==> config.mk <==
export PLATFORM = asap7
export DESIGN_NAME = reg_wb_arbiter
export DESIGN_NICKNAME = d
export VERILOG_FILES = /design/src/rtl/reg_wb_pkg.sv /design/src/rtl/reg_wb_arbiter_rr.sv /design/src/rtl/reg_wb_arbiter.sv
export SDC_FILE = /design/constraint.sdc
export NUM_CORES = 1
export LEC_CHECK = 0
export BUFFER_PORTS_ARGS = -buffer_cell BUFx4_ASAP7_75t_R
export CORE_MARGIN = 1
export CORE_UTILIZATION = 50
export CORNER = BC
export CTS_BUF_LIST = BUFx16f_ASAP7_75t_R
export CTS_CLUSTER_DIAMETER = 25
export DETAILED_ROUTE_END_ITERATION = 10
export HOLD_SLACK_MARGIN = 6.0
export PLACE_DENSITY = 0.83
export SLEW_MARGIN = 10
export SYNTH_ARGS = -nofsm -noshare
export SYNTH_HDL_FRONTEND = slang
export SYNTH_SLANG_ARGS = --single-unit
==> constraint.sdc <==
# times in ps, capacitances in fF
create_clock -name clk -period 220 [get_ports clk]
set_clock_uncertainty 5 [all_clocks]
set_input_delay 55 -clock clk [delete_from_list [all_inputs] [get_ports clk]]
set_output_delay 55 -clock clk [all_outputs]
set_load 2 [all_outputs]
==> src/rtl/reg_wb_pkg.sv <==
// Shared types and constants for the register-file write-back path.
// Used by reg_wb_arbiter; pending counters saturate at PEND_MAX.
package reg_wb_pkg;

   localparam int REG_ADDR_W = 4;
   localparam int REG_DATA_W = 32;
   localparam int NUM_REGS   = 16;
   localparam int PEND_W     = 2;

   typedef logic [REG_ADDR_W-1:0] reg_addr_t;
   typedef logic [PEND_W-1:0]     pend_cnt_t;

   localparam pend_cnt_t PEND_MAX = 2'd3;

   // Net effect of one issue and one retire; both together cancel out.
   function automatic pend_cnt_t pend_next(input pend_cnt_t cur, input logic inc, input logic dec);
      pend_cnt_t nxt;
      nxt = cur;
      if (inc && !dec) begin
         nxt = cur + 2'd1;
      end else if (dec && !inc) begin
         nxt = cur - 2'd1;
      end
      return nxt;
   endfunction

endpackage

==> src/rtl/reg_wb_arbiter_rr.sv <==
// Round-robin arbiter: grants the first requester at or after ptr, with wrap.
// The pointer moves one past the winner only when the caller signals advance.
module rr_arbiter #(
   parameter  int N     = 3,
   localparam int IDX_W = (N > 1) ? $clog2(N) : 1
) (
   input  logic             clk,
   input  logic             rst_n,
   input  logic [N-1:0]     req,
   input  logic             advance,
   output logic [N-1:0]     grant,
   output logic [IDX_W-1:0] grant_idx
);

   localparam logic [IDX_W:0]   N_W  = (IDX_W+1)'(N);
   localparam logic [IDX_W-1:0] LAST = IDX_W'(N - 1);

   logic [IDX_W-1:0] ptr_q, ptr_d;
   logic [IDX_W:0]   sum;
   logic [IDX_W-1:0] idx;
   logic             found;

   always_comb begin
      grant     = '0;
      grant_idx = '0;
      found     = 1'b0;
      sum       = '0;
      idx       = '0;
      for (int k = 0; k < N; k++) begin
         // ptr + k folded back into 0..N-1 without a divider
         sum = {1'b0, ptr_q} + (IDX_W+1)'(k);
         if (sum >= N_W) begin
            sum = sum - N_W;
         end
         idx = sum[IDX_W-1:0];
         if (!found && req[idx]) begin
            found      = 1'b1;
            grant[idx] = 1'b1;
            grant_idx  = idx;
         end
      end
   end

   always_comb begin
      ptr_d = ptr_q;
      if (advance && found) begin
         ptr_d = (grant_idx == LAST) ? '0 : grant_idx + 1'b1;
      end
   end

   always_ff @(posedge clk or negedge rst_n) begin
      if (!rst_n) begin
         ptr_q <= '0;
      end else begin
         ptr_q <= ptr_d;
      end
   end

endmodule

==> src/rtl/reg_wb_arbiter.sv <==
// Write-back arbiter feeding the register file's single write port, plus an
// optional pending-write scoreboard compiled in with WB_SCOREBOARD_EN.
module reg_wb_arbiter
   import reg_wb_pkg::*;
#(
   parameter int NUM_REQ = 3,
   parameter int DATA_W  = REG_DATA_W,
   parameter int ADDR_W  = REG_ADDR_W
) (
   input  logic                             clk,
   input  logic                             rst_n,
   input  logic [NUM_REQ-1:0]               req_valid,
   input  logic [NUM_REQ-1:0][ADDR_W-1:0]   req_dst,
   input  logic [NUM_REQ-1:0][DATA_W-1:0]   req_data,
   output logic [NUM_REQ-1:0]               req_ready,
   output logic                             rf_wr,
   output logic [ADDR_W-1:0]                rf_wr_dst,
   output logic [DATA_W-1:0]                rf_wr_data,
   input  logic                             issue_valid,
   input  logic [ADDR_W-1:0]                issue_dst,
   output logic                             issue_ready,
   input  logic [ADDR_W-1:0]                rd1_addr,
   input  logic [ADDR_W-1:0]                rd2_addr,
   output logic                             rd1_busy,
   output logic                             rd2_busy
);

   localparam int IDX_W = (NUM_REQ > 1) ? $clog2(NUM_REQ) : 1;

   logic [NUM_REQ-1:0] grant;
   logic [IDX_W-1:0]   grant_idx;
   logic               xfer;

   logic               rf_wr_q, rf_wr_d;
   logic [ADDR_W-1:0]  rf_wr_dst_q, rf_wr_dst_d;
   logic [DATA_W-1:0]  rf_wr_data_q, rf_wr_data_d;

   // The write port never stalls, so any grant is a transfer.
   assign xfer      = |grant;
   assign req_ready = grant;

   rr_arbiter #(.N(NUM_REQ)) u_rr_arbiter (
      .clk       (clk),
      .rst_n     (rst_n),
      .req       (req_valid),
      .advance   (xfer),
      .grant     (grant),
      .grant_idx (grant_idx)
   );

   always_comb begin
      rf_wr_d      = xfer;
      rf_wr_dst_d  = rf_wr_dst_q;
      rf_wr_data_d = rf_wr_data_q;
      if (xfer) begin
         rf_wr_dst_d  = req_dst[grant_idx];
         rf_wr_data_d = req_data[grant_idx];
      end
   end

   always_ff @(posedge clk or negedge rst_n) begin
      if (!rst_n) begin
         rf_wr_q      <= 1'b0;
         rf_wr_dst_q  <= '0;
         rf_wr_data_q <= '0;
      end else begin
         rf_wr_q      <= rf_wr_d;
         rf_wr_dst_q  <= rf_wr_dst_d;
         rf_wr_data_q <= rf_wr_data_d;
      end
   end

   assign rf_wr      = rf_wr_q;
   assign rf_wr_dst  = rf_wr_dst_q;
   assign rf_wr_data = rf_wr_data_q;

`ifdef WB_SCOREBOARD_EN
   localparam int NREG = 2 ** ADDR_W;

   pend_cnt_t cnt_q [NREG];
   pend_cnt_t cnt_d [NREG];
   logic      issue_acc;

   assign issue_ready = (cnt_q[issue_dst] != PEND_MAX);
   assign issue_acc   = issue_valid & issue_ready;

   // Retire is driven by the registered write stage, one cycle after the grant.
   always_comb begin
      for (int r = 0; r < NREG; r++) begin
         cnt_d[r] = pend_next(cnt_q[r],
                              issue_acc && (issue_dst == ADDR_W'(r)),
                              rf_wr_q && (rf_wr_dst_q == ADDR_W'(r)));
      end
   end

   always_ff @(posedge clk or negedge rst_n) begin
      if (!rst_n) begin
         for (int r = 0; r < NREG; r++) begin
            cnt_q[r] <= '0;
         end
      end else begin
         cnt_q <= cnt_d;
      end
   end

   assign rd1_busy = (cnt_q[rd1_addr] != '0);
   assign rd2_busy = (cnt_q[rd2_addr] != '0);

`ifndef SYNTHESIS
   retire_nonzero_a: assert property (@(posedge clk) disable iff (!rst_n)
      rf_wr_q |-> (cnt_q[rf_wr_dst_q] != '0));
`endif
`else
   logic unused_sb;

   assign unused_sb   = ^{issue_valid, issue_dst, rd1_addr, rd2_addr};
   assign issue_ready = 1'b1;
   assign rd1_busy    = 1'b0;
   assign rd2_busy    = 1'b0;
`endif

endmodule

# Yosys cells after proc, flatten, opt, wreduce, memory -nomap -nowiden
# Cells that the tools add are included.
[op_classes] muxes=29 n_addsub=6 n_lt_le_gt_ge=10 bitwise=2 n_eq_ne=1 reduce_logical=9
[ops] cell="$bmux 32 s2" n=1
[ops] cell="$mux 32" n=1
[ops] cell="$mux 2" n=7
[ops] cell="$lt 2x3->1 const B" n=4
[ops] cell="$mux 1" n=9
[ops] cell="$mux 3" n=3
[ops] cell="$bmux 4 s2" n=1
[ops] cell="$bmux 1 s2" n=3
[ops] cell="$demux 1 s2" n=3
[ops] cell="$ge 2x1->1 const B" n=3
[ops] cell="$ge 3x2->1 const B" n=2
[ops] cell="$logic_and 1x1->1" n=6
[ops] cell="$or 3x3->3" n=2
[ops] cell="$sub 2x2->2 const B" n=3
[ops] cell="$mux 4" n=1
[ops] cell="$add 2x1->3 const B" n=1
[ops] cell="$add 2x2->3 const B" n=1
[ops] cell="$reduce_or 3->1" n=1
[ops] cell="$add 2x1->2 const B" n=1
[ops] cell="$eq 2x2->1 const B" n=1
[ops] cell="$ge 2x2->1 const B" n=1
[ops] cell="$logic_not 1->1" n=2
[word_totals] ff_bits=39 in_bits=126 elab_cells=61

# Logic depth before layout (Yosys ltp)
# Gate-level depths: netlist (run 1).
[depth] depth_word=13 mapped_depth=7

# Cells and area by module
# A second synthesis (run 1) with hierarchy kept.
[unflattened] cells_unflattened=311 hier_area_um2=40.182
[by_module_without_submodules] mod="reg_wb_arbiter" cells_per_inst=283 seq_area_each_um2=14.026 instances=1 area_per_inst_um2=36.771
[by_module_without_submodules] mod="rr_arbiter" cells_per_inst=28 seq_area_each_um2=0.758 instances=1 area_per_inst_um2=3.412

# Worst setup path before layout (run 1)
# Ideal clock, no wire load.
[synth_timing] path_type="reg2out" start="register u_rr_arbiter.ptr_q[1]" end="output port req_ready[2]" stages_incl_launch_ff=7 t_required_ps=160.0 n_path_buf=2 path_slack_ps=11.9 arrival_ps=148.1 path_cell_list="DFFASRHQNx1 > INVx1 > NAND2x1 > AO221x1 > BUFx3 > BUFx3 > INVx1"
[synth_between] elab_chain_len=11
[synth_lines] element="start, declared" line_no="reg_wb_arbiter_rr.sv:18" text="logic [IDX_W-1:0] ptr_q, ptr_d;"
[synth_lines] element="start signal, assigned" line_no="reg_wb_arbiter_rr.sv:55" text="ptr_q <= ptr_d;"
[synth_lines] element="$add 2x1->3 (tied with other cells)" line_no="reg_wb_arbiter_rr.sv:31" text="sum = {1'b0, ptr_q} + (IDX_W+1)'(k);"
[synth_lines] element="$ge 3x2->1 (tied with other cells)" line_no="reg_wb_arbiter_rr.sv:32" text="if (sum >= N_W) begin"
[synth_lines] element="$mux 2 (tied with other cells)" line_no="reg_wb_arbiter_rr.sv:32"
[synth_lines] element="$lt 2x3->1 (implied by the code) (tied with other cells)" line_no="reg_wb_arbiter_rr.sv:38" text="grant[idx] = 1'b1;"
[synth_lines] element="$logic_and 1x1->1 (implied by the code) (tied with other cells)" line_no="reg_wb_arbiter_rr.sv:38"
[synth_lines] element="$mux 1 (implied by the code) (tied with other cells)" line_no="reg_wb_arbiter_rr.sv:38"
[synth_lines] element="$demux 1 s2 (tied with other cells)" line_no="reg_wb_arbiter_rr.sv:38"
[synth_lines] element="$or 3x3->3 (no source line) / $mux 1 (equally long branches)"
[synth_lines] element="$mux 3 / $logic_not 1->1 (equally long branches)" line_no="reg_wb_arbiter_rr.sv:36" text="if (!found && req[idx]) begin"
[synth_lines] element="$or 3x3->3 (no source line) / $logic_and 1x1->1 (equally long branches)"
[synth_lines] element="$mux 3 (*)" line_no="reg_wb_arbiter_rr.sv:36"
[synth_lines] element="end, declared" line_no="reg_wb_arbiter.sv:15" text="output logic [NUM_REQ-1:0] req_ready,"
# Every way passes the cells marked *; elsewhere a longest branch is shown, timed or not. The select of a mux whose other input is x is not followed.

# Final worst setup path (run 1)
[layout_timing] start="register u_rr_arbiter.ptr_q[0]" end="output port req_ready[0]"
# Same word-level chain as after synthesis.

==> results of run 1 <==
-- per-layer routing --
layer / track usage (%) / wire, µm
M6: 0 / 0
M2: 23.1 / 418
M5: 3.83 / 83
M7: 0 / 0
M3: 23.1 / 622
M4: 4.57 / 171
-- cell families (layout without fill, tap and decap cells) --
family,after synthesis,after routing
compound gates,188,188
xor+xnor,1,1
buf+inv,85,231
flops,39,39
other cells,2,42
simple gates,77,77
-- timing repair --
item	4_1_cts	5_1_grt
setup endpoints to repair	3	3
pin swaps	2	1
setup buffers	3	3
gates cloned	0	0
resized for setup	3	0
-- stage by stage --
stage	power, W	worst slack (ps)	util (%)
finish	0.00116	-5.94	72.3
global route	0.00119	-9.26	72.3
CTS	0.00116	-2.92	72.0
detailed placement	0.000824	2.76	69.8
global placement	0.000817	6.73	69.8
floorplan	0.000638	11.9	-
-- state kept, by name, summed over array words and instances (netlist names) --
| register | flops |
|---|---|
| rf_wr_data | 32 |
| u_rr_arbiter.ptr_q | 2 |
| rf_wr_dst | 4 |
| rf_wr | 1 |
-- layout by cell type (no fill, tap or decap), types with 4 or more instances in the layout --
cell           n
BUFx16f        5
AO22x1        36
AND3x1        39
BUFx6f         7
AND2x2        36
AO21x1        39
BUFx3         19
BUFx4        150
OA22x2        36
TIEHIx1       40
DFFASRHQNx1   39
OA21x2        74
INVx1         43
INVx2          4
-- worst max-delay path: cells and delay by family, from the launching register on --
| kind | cells | cell delay [ps] |
|---|---|---|
| AOI/OAI and AO/OA | 2 | 35 |
| buffers and inverters | 2 | 45 |
| DFF | 1 | 52 |
-- how the worst min path moves through the flow --
stage	startpoint	end	slack (ps)	cells past startpoint
after floorplan	rst_n	rf_wr	33	0
after global placement	rf_wr_data[17]	rf_wr_data[17]	43	2
after detailed placement	rf_wr_data[3]	rf_wr_data[3]	44	2
after CTS	rst_n	rf_wr_data[27]	32	1
after global routing	rst_n	rf_wr_data[27]	31	1
final	rst_n	rf_wr_data[27]	27	1
-- power by group --
part	switching, W	internal (W)
Clock	0.000119	0.000212
Sequential	0.0000147	0.000288
Combinational	0.000211	0.000314
-- cell type report --
type / instances / area share (%)
clock buffers: 5 / 2.32
flip-flops and latches: 39 / 21.4
multi-input cells: 266 / 41.0
repair buffers: 178 / 26.4
well taps: 72 / 3.04
clock inverters: 3 / 0.296
inverters: 45 / 2.89
tie cells: 42 / 2.66
==> impl_metrics.yaml, run 1 <==
sta:
  fin_crit_ps: 226
  slew_violations: 0
  report.final.hold_viol_count: 0
  max_freq_ghz: 4.43
  worst_slew_pin_slew_ps: 86.6
  layout_setup_ws_ps: -5.94
  setup_viol: 3
  slew_headroom_pct: 72.9
  period_share_pct: 103
  rsz0062_at_grt: "yes"
  tns_ps: -11.8
  fin_worst_hold_slack_ps: 26.8
clock_tree:
  clock-root-buffer: "BUFx16f"
  cts_buffers: 5
  max-clock-path-buffers: 2
  hold_buffers: 0
  clock_latency_ps: 33
  htree_levels: 2
  clk_pin_slew_ps: 10
  cts_sinks: 39
  cts_tree: "done"
drt:
  wl_um: 1300
  dr.pass1.iters: 3
  drc: 0
  drt-initial-drc-count: 70
  routedWlPerCell_um: 1.99
  drtAntennaViolNets: 0
  via_count: 4515
  vias_per_cell: 6.95
logic_synthesis:
  synthTopCellsByCount: "OA21x2 (74), INVx1 (44), AND3x1 (39), AO21x1 (39), DFFASRHQNx1 (39)"
  synthAdderAreaFrac_pct: 0
  synth-simple-area-share_pct: 13.9
  synth_comb_area_leader: "compound AO/OA/AOI/OAI gates"
  ys_seq_area_share_pct: 30.4
  synth_top_area_share_pct: 30.4
  netlist_instances: 392
  synth_xor_area_share_pct: 0.330
  synth_area_um2: 48.6
  ys_seq_elements: 39
  synth_area_leaders: "DFFASRHQNx1 (30%), OA21x2 (16%), OA22x2 (11%)"
  synth-main-ff-cell: "DFFASRHQNx1"
  synth_compound_area_share_pct: 44.0
  synth_cell_types: 18
  syn_avg_cell_area_um2: 0.124
  yosysTopAreaCell: "DFFASRHQNx1"
  yosysMostFrequentCell: "OA21x2"
  yosysWarningCount: 1
  postSynth.asyncResetShare_pct: 100
worst_setup_path:
  crit_arrival_ps: 166
  cp_cell_sequence: "INVx1, OA21x2, AOI211x1, BUFx4"
  critPathRequiredTime_ps: 160
  critPathMaxStageDelay_ps: 52
  endpoint_kind: "output port"
  r2r-start: "u_rr_arbiter.ptr_q[0]"
  startpoint: "u_rr_arbiter.ptr_q[0]"
  crit_path_start_kind: "register"
  crit_fanout: 5
  worstSetupPathType: "register to output port"
  endpoint: "req_ready[0]"
  slowest_stage: "DFFASRHQNx1"
  r2r_end: "rf_wr_data[15]"
  r2r_cells: 8
  ff2ff_setup_slack_ps: 5
floorplanning:
  die_w_um: 11.9
  io_pins: 169
  coreArea_um2: 95.5
  die_h_um: 11.9
  dieArea_um2: 141
  row_count: 36
  start_util_pct: 50.9
grt:
  grt_max_degree: 40
  grt_usage_pct: 11.2
  grt_pass1_vias: 4370
  grt_pass1_wl_um: 2020
  grt.overflow.total: 0
finish:
  antenna_cells: 0
  fin_cells: 650
  multi_input_area_um2: 28.3
  final_area_um2: 69.1
  final_layout_size_suffix_gt1_share_pct: 58.0
  final-seq-area_um2: 14.8
  nets: 703
  areaGrowthSynthToFinish_pct: 42.1
  fill_cells: 536
placed_design:
  dp_cells: 636
  place_congestion: 0.547
  place_area_um2: 66.7
  dp_hpwl_um: 986
  port_buffers: 152
power_and_ir_drop:
  p_per_area_mw_per_mm2: 16800
  p_leak_nw: 38.9
  ir_drop_v: 0.0102
flow_run:
  drv_cap: 0
hold_path:
  hold_class: "input port to async pin"
status:
  failed_checks: "setup timing"
  outcome: "finished with violations"
Note: power is estimated with default switching activity, not from simulation.
==> run 2: changes to the inputs <==
Settings changed: CORE_UTILIZATION 50 to 54, PLACE_DENSITY 0.83 to 0.89.
Clock period 220 ps to 280 ps, I/O delays scaled along.
==> run 2 against run 1 <==
Compared with the run above: the flow now finishes without violations; sequential share of layout area is 0.58 points higher; flip-flop and latch count stayed put; cell count is 2.9% lower; die area is 6.2% lower; first-iteration DRC count is 16% higher; largest cell class unchanged; highest routed layer unchanged.
==> impl_metrics.yaml, run 2 (same netlist as run 1, synthesis figures left out) <==
clock_tree:
  htree_levels: 2
  clock-root-buffer: "BUFx16f"
  cts_buffers: 5
  cts_resized: 0
  post-cts-setup-buffers: 0
  cts_sinks: 39
  max-clock-path-buffers: 2
  cts_tree: "done"
  clock_latency_ps: 33
  hold_buffers: 0
  clk_pin_slew_ps: 9
floorplanning:
  row_count: 34
  die_w_um: 11.5
  start_util_pct: 56.0
  die_h_um: 11.5
  coreArea_um2: 86.8
  io_pins: 169
  dieArea_um2: 132
worst_setup_path:
  r2r-start: "u_rr_arbiter.ptr_q[0]"
  crit_fanout: 5
  slowest_stage: "DFFASRHQNx1"
  crit_arrival_ps: 173
  r2r_end: "rf_wr_data[9]"
  r2r_cells: 5
  startpoint: "u_rr_arbiter.ptr_q[1]"
  ff2ff_setup_slack_ps: 57
  crit_path_start_kind: "register"
  endpoint_kind: "output port"
  critPathRequiredTime_ps: 205
  worstSetupPathType: "register to output port"
  cp_cell_sequence: "INVx1, AND3x1, AOI211x1, BUFx4"
  critPathMaxStageDelay_ps: 51
drt:
  routedWlPerCell_um: 2.03
  drc: 0
  drt-initial-drc-count: 81
  drtAntennaViolNets: 0
  dr.pass1.iters: 3
  via_count: 4437
  wl_um: 1280
  vias_per_cell: 7.03
sta:
  worst_slew_pin_slew_ps: 100
  slew_headroom_pct: 68.7
  period_share_pct: 88.6
  report.final.hold_viol_count: 0
  max_freq_ghz: 4.03
  fin_crit_ps: 248
  setup_viol: 0
  layout_setup_ws_ps: 31.8
  rsz0062_at_grt: "no"
  slew_violations: 0
  tns_ps: 0
finish:
  largest_reg_flops: 32
  fill_cells: 460
  multi_input_area_um2: 28.3
  layout_common_cells: "BUFx4 (152), OA21x2 (74), INVx1 (45)"
  final-seq-area_um2: 14.8
  antenna_cells: 0
  areaGrowthSynthToFinish_pct: 38.3
  nets: 688
  final_layout_size_suffix_gt1_share_pct: 56.5
  layout_commonest_cell: "BUFx4"
placed_design:
  dp_hpwl_um: 931
  pre_cts_slack_ps: 36.1
  place_congestion: 0.564
  port_buffers: 152
status:
  outcome: "complete, no violations"
hold_path:
  hold_class: "input port to async pin"
power_and_ir_drop:
  p_per_area_mw_per_mm2: 13300
  p_leak_nw: 37.1
  ir_drop_v: 0.00623
grt:
  grt_pass1_vias: 4300
  grt_usage_pct: 11.7
  grt.overflow.total: 0
  grt_pass1_wl_um: 2050
  grt_max_degree: 40
flow_run:
  drv_cap: 0
## run 2: worst max-delay path by stage
stage / to / slack, ps / depth (start not counted)
after global routing: req_ready[0] / 26 / 4
after detailed placement: rf_wr_data[10] / 36 / 7
after floorplan: req_ready[1] / 52 / 5
after CTS: req_ready[0] / 34 / 4
after global placement: rf_wr_data[10] / 38 / 7
final: req_ready[0] / 32 / 4
## run 2: cell type report
| class | count | share of cell area [%] |
|---|---|---|
| sequential | 39 | 22.0 |
| tie | 42 | 2.73 |
| timing repair buffer | 163 | 24.7 |
| clock inverter | 3 | 0.239 |
| tap | 68 | 2.95 |
| multi-input combinational | 266 | 42.1 |
| inverter | 45 | 2.95 |
| clock buffer | 5 | 2.39 |
## run 2: per-stage QoR
stage / instances / hold WS, ps / total power (W) / area, µm² / utilization [%]
CTS: 631 / 44.0 / 0.000895 / 67.2 / 77.5
detailed placement: 623 / 44.0 / 0.000640 / 65.5 / 75.5
global route: 631 / 41.0 / 0.000918 / 67.2 / 77.5
global placement: 623 / 43.4 / 0.000635 / 65.5 / 75.5
finish: 631 / 41.3 / 0.000895 / 67.2 / 77.5
floorplan: 432 / 48.1 / 0.000501 / 50.4 / -
## run 2: layer usage
| metal | wire length [µm] | vias up | GRT usage [%] |
|---|---|---|---|
| M7 | 0 | - | 0 |
| M4 | 183 | 83 | 5.11 |
| M5 | 78 | 0 | 4.10 |
| M2 | 427 | 2287 | 25.2 |
| M6 | 0 | 0 | 0 |
| M1 | - | 1690 | - |
| M3 | 591 | 377 | 22.8 |
## run 2: report_power, final
group          switching [W]  internal, W  total (W)
Sequential         0.0000120     0.000226   0.000238
Clock              0.0000912     0.000165   0.000257
Combinational       0.000162     0.000238   0.000400
Total               0.000265     0.000629   0.000895
## run 2: worst max-delay path: cells and delay by family (launching register included)
| kind | cells | cell delay [ps] |
|---|---|---|
| and+or+nand+nor | 1 | 26 |
| buffers and inverters | 2 | 50 |
| DFF | 1 | 51 |
| AOI/OAI and AO/OA | 1 | 12 |
==> run 3: changes to the inputs <==
Settings changed: ABC_AREA set to 1, CORE_UTILIZATION 54 to 55.
==> run 3 against run 2 <==
Compared with the run above: the run now ends with setup timing unresolved; fmax is 16% lower; global-route usage shrank 0.52 points; worst hold slack improved by 2.7 ps; cell count rose by 13%; final area up 11%; critical endpoint unchanged; largest cell class unchanged.
==> impl_metrics.yaml, run 3 <==
logic_synthesis:
  yosysMostFrequentCell: "INVx1"
  synth_area_um2: 53.8
  synth_area_leaders: "DFFASRHQNx1 (27%), AOI21x1 (24%), NOR3x1 (11%)"
  yosysTopAreaCell: "DFFASRHQNx1"
  synth_cell_types: 27
  netlist_instances: 445
  syn_avg_cell_area_um2: 0.121
  synth_top_area_share_pct: 27.5
  synth-main-ff-cell: "DFFASRHQNx1"
  synthTopCellsByCount: "INVx1 (118), AOI21x1 (109), DFFASRHQNx1 (39), NOR3x1 (37), OAI21x1 (37)"
  ys_seq_area_share_pct: 27.5
  yosysWarningCount: 1
  ys_seq_elements: 39
  postSynth.asyncResetShare_pct: 100
clock_tree:
  clock-root-buffer: "BUFx16f"
  clock_latency_ps: 32
  cts_buffers: 5
  htree_levels: 2
  cts_tree: "done"
  clk_pin_slew_ps: 9
  cts_sinks: 39
  max-clock-path-buffers: 2
  hold_buffers: 0
worst_setup_path:
  endpoint_kind: "output port"
  crit_fanout: 5
  critPathMaxStageDelay_ps: 46
  critPathMostFrequentCell: "NAND2x1"
  cp_cell_sequence: "BUFx6f, INVx6, NAND3x1, NAND2x1, NOR2x2, NAND2x1, OAI21x1, NOR2x1, NAND2x1, NOR2x1, BUFx4f"
  critPathRequiredTime_ps: 205
  crit_path_start_kind: "register"
  worstSetupPathType: "register to output port"
  crit_arrival_ps: 221
  crit_buf_inv: 3
  slowest_stage: "DFFASRHQNx1"
  path_delay_family: "simple AND/OR/NAND/NOR gates"
drt:
  drtAntennaViolNets: 0
  vias_per_cell: 6.08
  dr.pass1.iters: 4
  routedWlPerCell_um: 1.73
  via_count: 4356
  drc: 0
  drt-initial-drc-count: 68
  wl_um: 1240
finish:
  antenna_cells: 0
  largest_reg_flops: 32
  fill_cells: 481
  nets: 769
  layout_commonest_cell: "BUFx4"
  fin_cells: 716
  areaGrowthSynthToFinish_pct: 39.1
  layout_common_cells: "BUFx4 (150), INVx1 (117), AOI21x1 (109)"
  final_area_um2: 74.8
  final_layout_size_suffix_gt1_share_pct: 38.4
placed_design:
  pre_cts_slack_ps: -7.77
  dp_cells: 703
  dp_hpwl_um: 971
  port_buffers: 152
  place_area_um2: 72.3
  place_congestion: 0.550
floorplanning:
  row_count: 36
  die_w_um: 11.9
  dieArea_um2: 141
  start_util_pct: 56.3
  io_pins: 169
  coreArea_um2: 95.5
  die_h_um: 11.9
power_and_ir_drop:
  p_leak_nw: 41.3
  power.switching_w: 0.00101
  swShare_pct: 45.0
  seq_power_share_pct: 19.9
  clock_power_share_pct: 11.3
  internal_power_w: 0.00124
  p_per_area_mw_per_mm2: 30100
  ir_drop_v: 0.0129
  p_comb_share_pct: 68.8
sta:
  max_freq_ghz: 3.38
  report.final.hold_viol_count: 0
  setup_viol: 3
  slew_violations: 0
  fin_worst_hold_slack_ps: 44.0
  fin_crit_ps: 295
  slew_headroom_pct: 52.5
  period_share_pct: 106
  rsz0062_at_grt: "yes"
  worst_slew_pin_slew_ps: 152
  layout_setup_ws_ps: -15.5
grt:
  grt_max_degree: 73
  grt_usage_pct: 11.1
  grt_pass1_vias: 4481
  grt.overflow.total: 0
  grt_pass1_wl_um: 2030
status:
  failed_checks: "setup timing"
  outcome: "finished with violations"
hold_path:
  hold_class: "register to register"
flow_run:
  drv_cap: 0
==> run 3: cell count changes after synthesis, moves of 37 or more <==
| cell | delta |
|---|---|
| OA21x2 | -73 |
| AOI21x1 | +109 |
| OAI21x1 | +37 |
| NOR3x1 | +37 |
| AO21x1 | -39 |
| AND3x1 | -38 |
| INVx1 | +74 |
==> run 3: kinds of logic (layout without fill, tap and decap cells) <==
group / Yosys count / after routing / synth area share [%]
flops: 39 / 39 / 27.5
simple gates: 99 / 99 / 22.6
compound gates: 148 / 148 / 32.1
other cells: 2 / 42 / 0.163
buf+inv: 156 / 315 / 17.3
xor+xnor: 1 / 1 / 0.298
==> run 3: cell type report <==
class | instances | area [µm²] | share of cell area [%]
tap | 72 | 2.10 | 2.81
inverter | 122 | 5.57 | 7.45
clock buffer | 5 | 1.60 | 2.14
timing repair buffer | 185 | 18.9 | 25.2
clock inverter | 3 | 0.160 | 0.214
multi-input combinational | 248 | 29.9 | 39.9
tie | 42 | 1.84 | 2.46
sequential | 39 | 14.8 | 19.8
==> run 3: per-stage QoR <==
stage	setup TNS (ps)	utilization (%)	power, W
2_1_floorplan	0	-	0.00163
3_3_place_gp	-5.18	75.7	0.00194
3_5_place_dp	-149	75.7	0.00196
4_1_cts	-23.8	78.3	0.00226
5_1_grt	-51.1	78.3	0.00233
6_report	-35.9	78.3	0.00225
==> run 3: worst paths after layout <==
| check | slack [ps] | start | endpoint | cells past startpoint |
|---|---|---|---|---|
| max in group asynchronous | 202 | rst_n | rf_wr_data[23] | 1 |
| min reg2reg | 44 | rf_wr_dst[2] | rf_wr_dst[2] | 2 |
| min in group asynchronous | 46 | rst_n | rf_wr_data[6] | 1 |
| max reg2reg | 16 | u_rr_arbiter.ptr_q[0] | rf_wr_data[8] | 11 |
| min | 44 | rf_wr_dst[2] | rf_wr_dst[2] | 2 |
| max | -15 | u_rr_arbiter.ptr_q[0] | req_ready[0] | 11 |
==> run 3: timing repair <==
item / CTS / global route
setup buffers: 5 / 1
gates resized for setup: 11 / 0
setup endpoints to repair: 3 / 30
pin swaps: 11 / 5
==> run 3: worst register-to-register path: stages (launching register included) <==
cell         delay [ps]
DFFASRHQNx1          46
BUFx6f               19
INVx6                10
NAND3x1              13
NAND2x1              12
NOR2x2               12
NAND2x1               9
OAI21x1              13
BUFx3                64
NOR3x1               31
OAI21x1              14
AOI21x1               9
==> run 3: layer usage <==
layer	vias to the layer above	GRT usage (%)	routed length [µm]
M2	2239	24.5	386
M7	-	0	0
M3	299	22.2	590
M1	1725	-	-
M5	2	4.40	92
M6	0	0	0
M4	91	3.59	165
==> run 3: power by group through the flow <==
stage	Clock [W]	Combinational (W)	Sequential, W
6_report	0.000255	0.00155	0.000447
5_1_grt	0.000261	0.00162	0.000453
4_1_cts	0.000256	0.00155	0.000448
3_5_place_dp	0	0.00151	0.000449
3_3_place_gp	0	0.00149	0.000446
2_1_floorplan	0	0.00119	0.000438
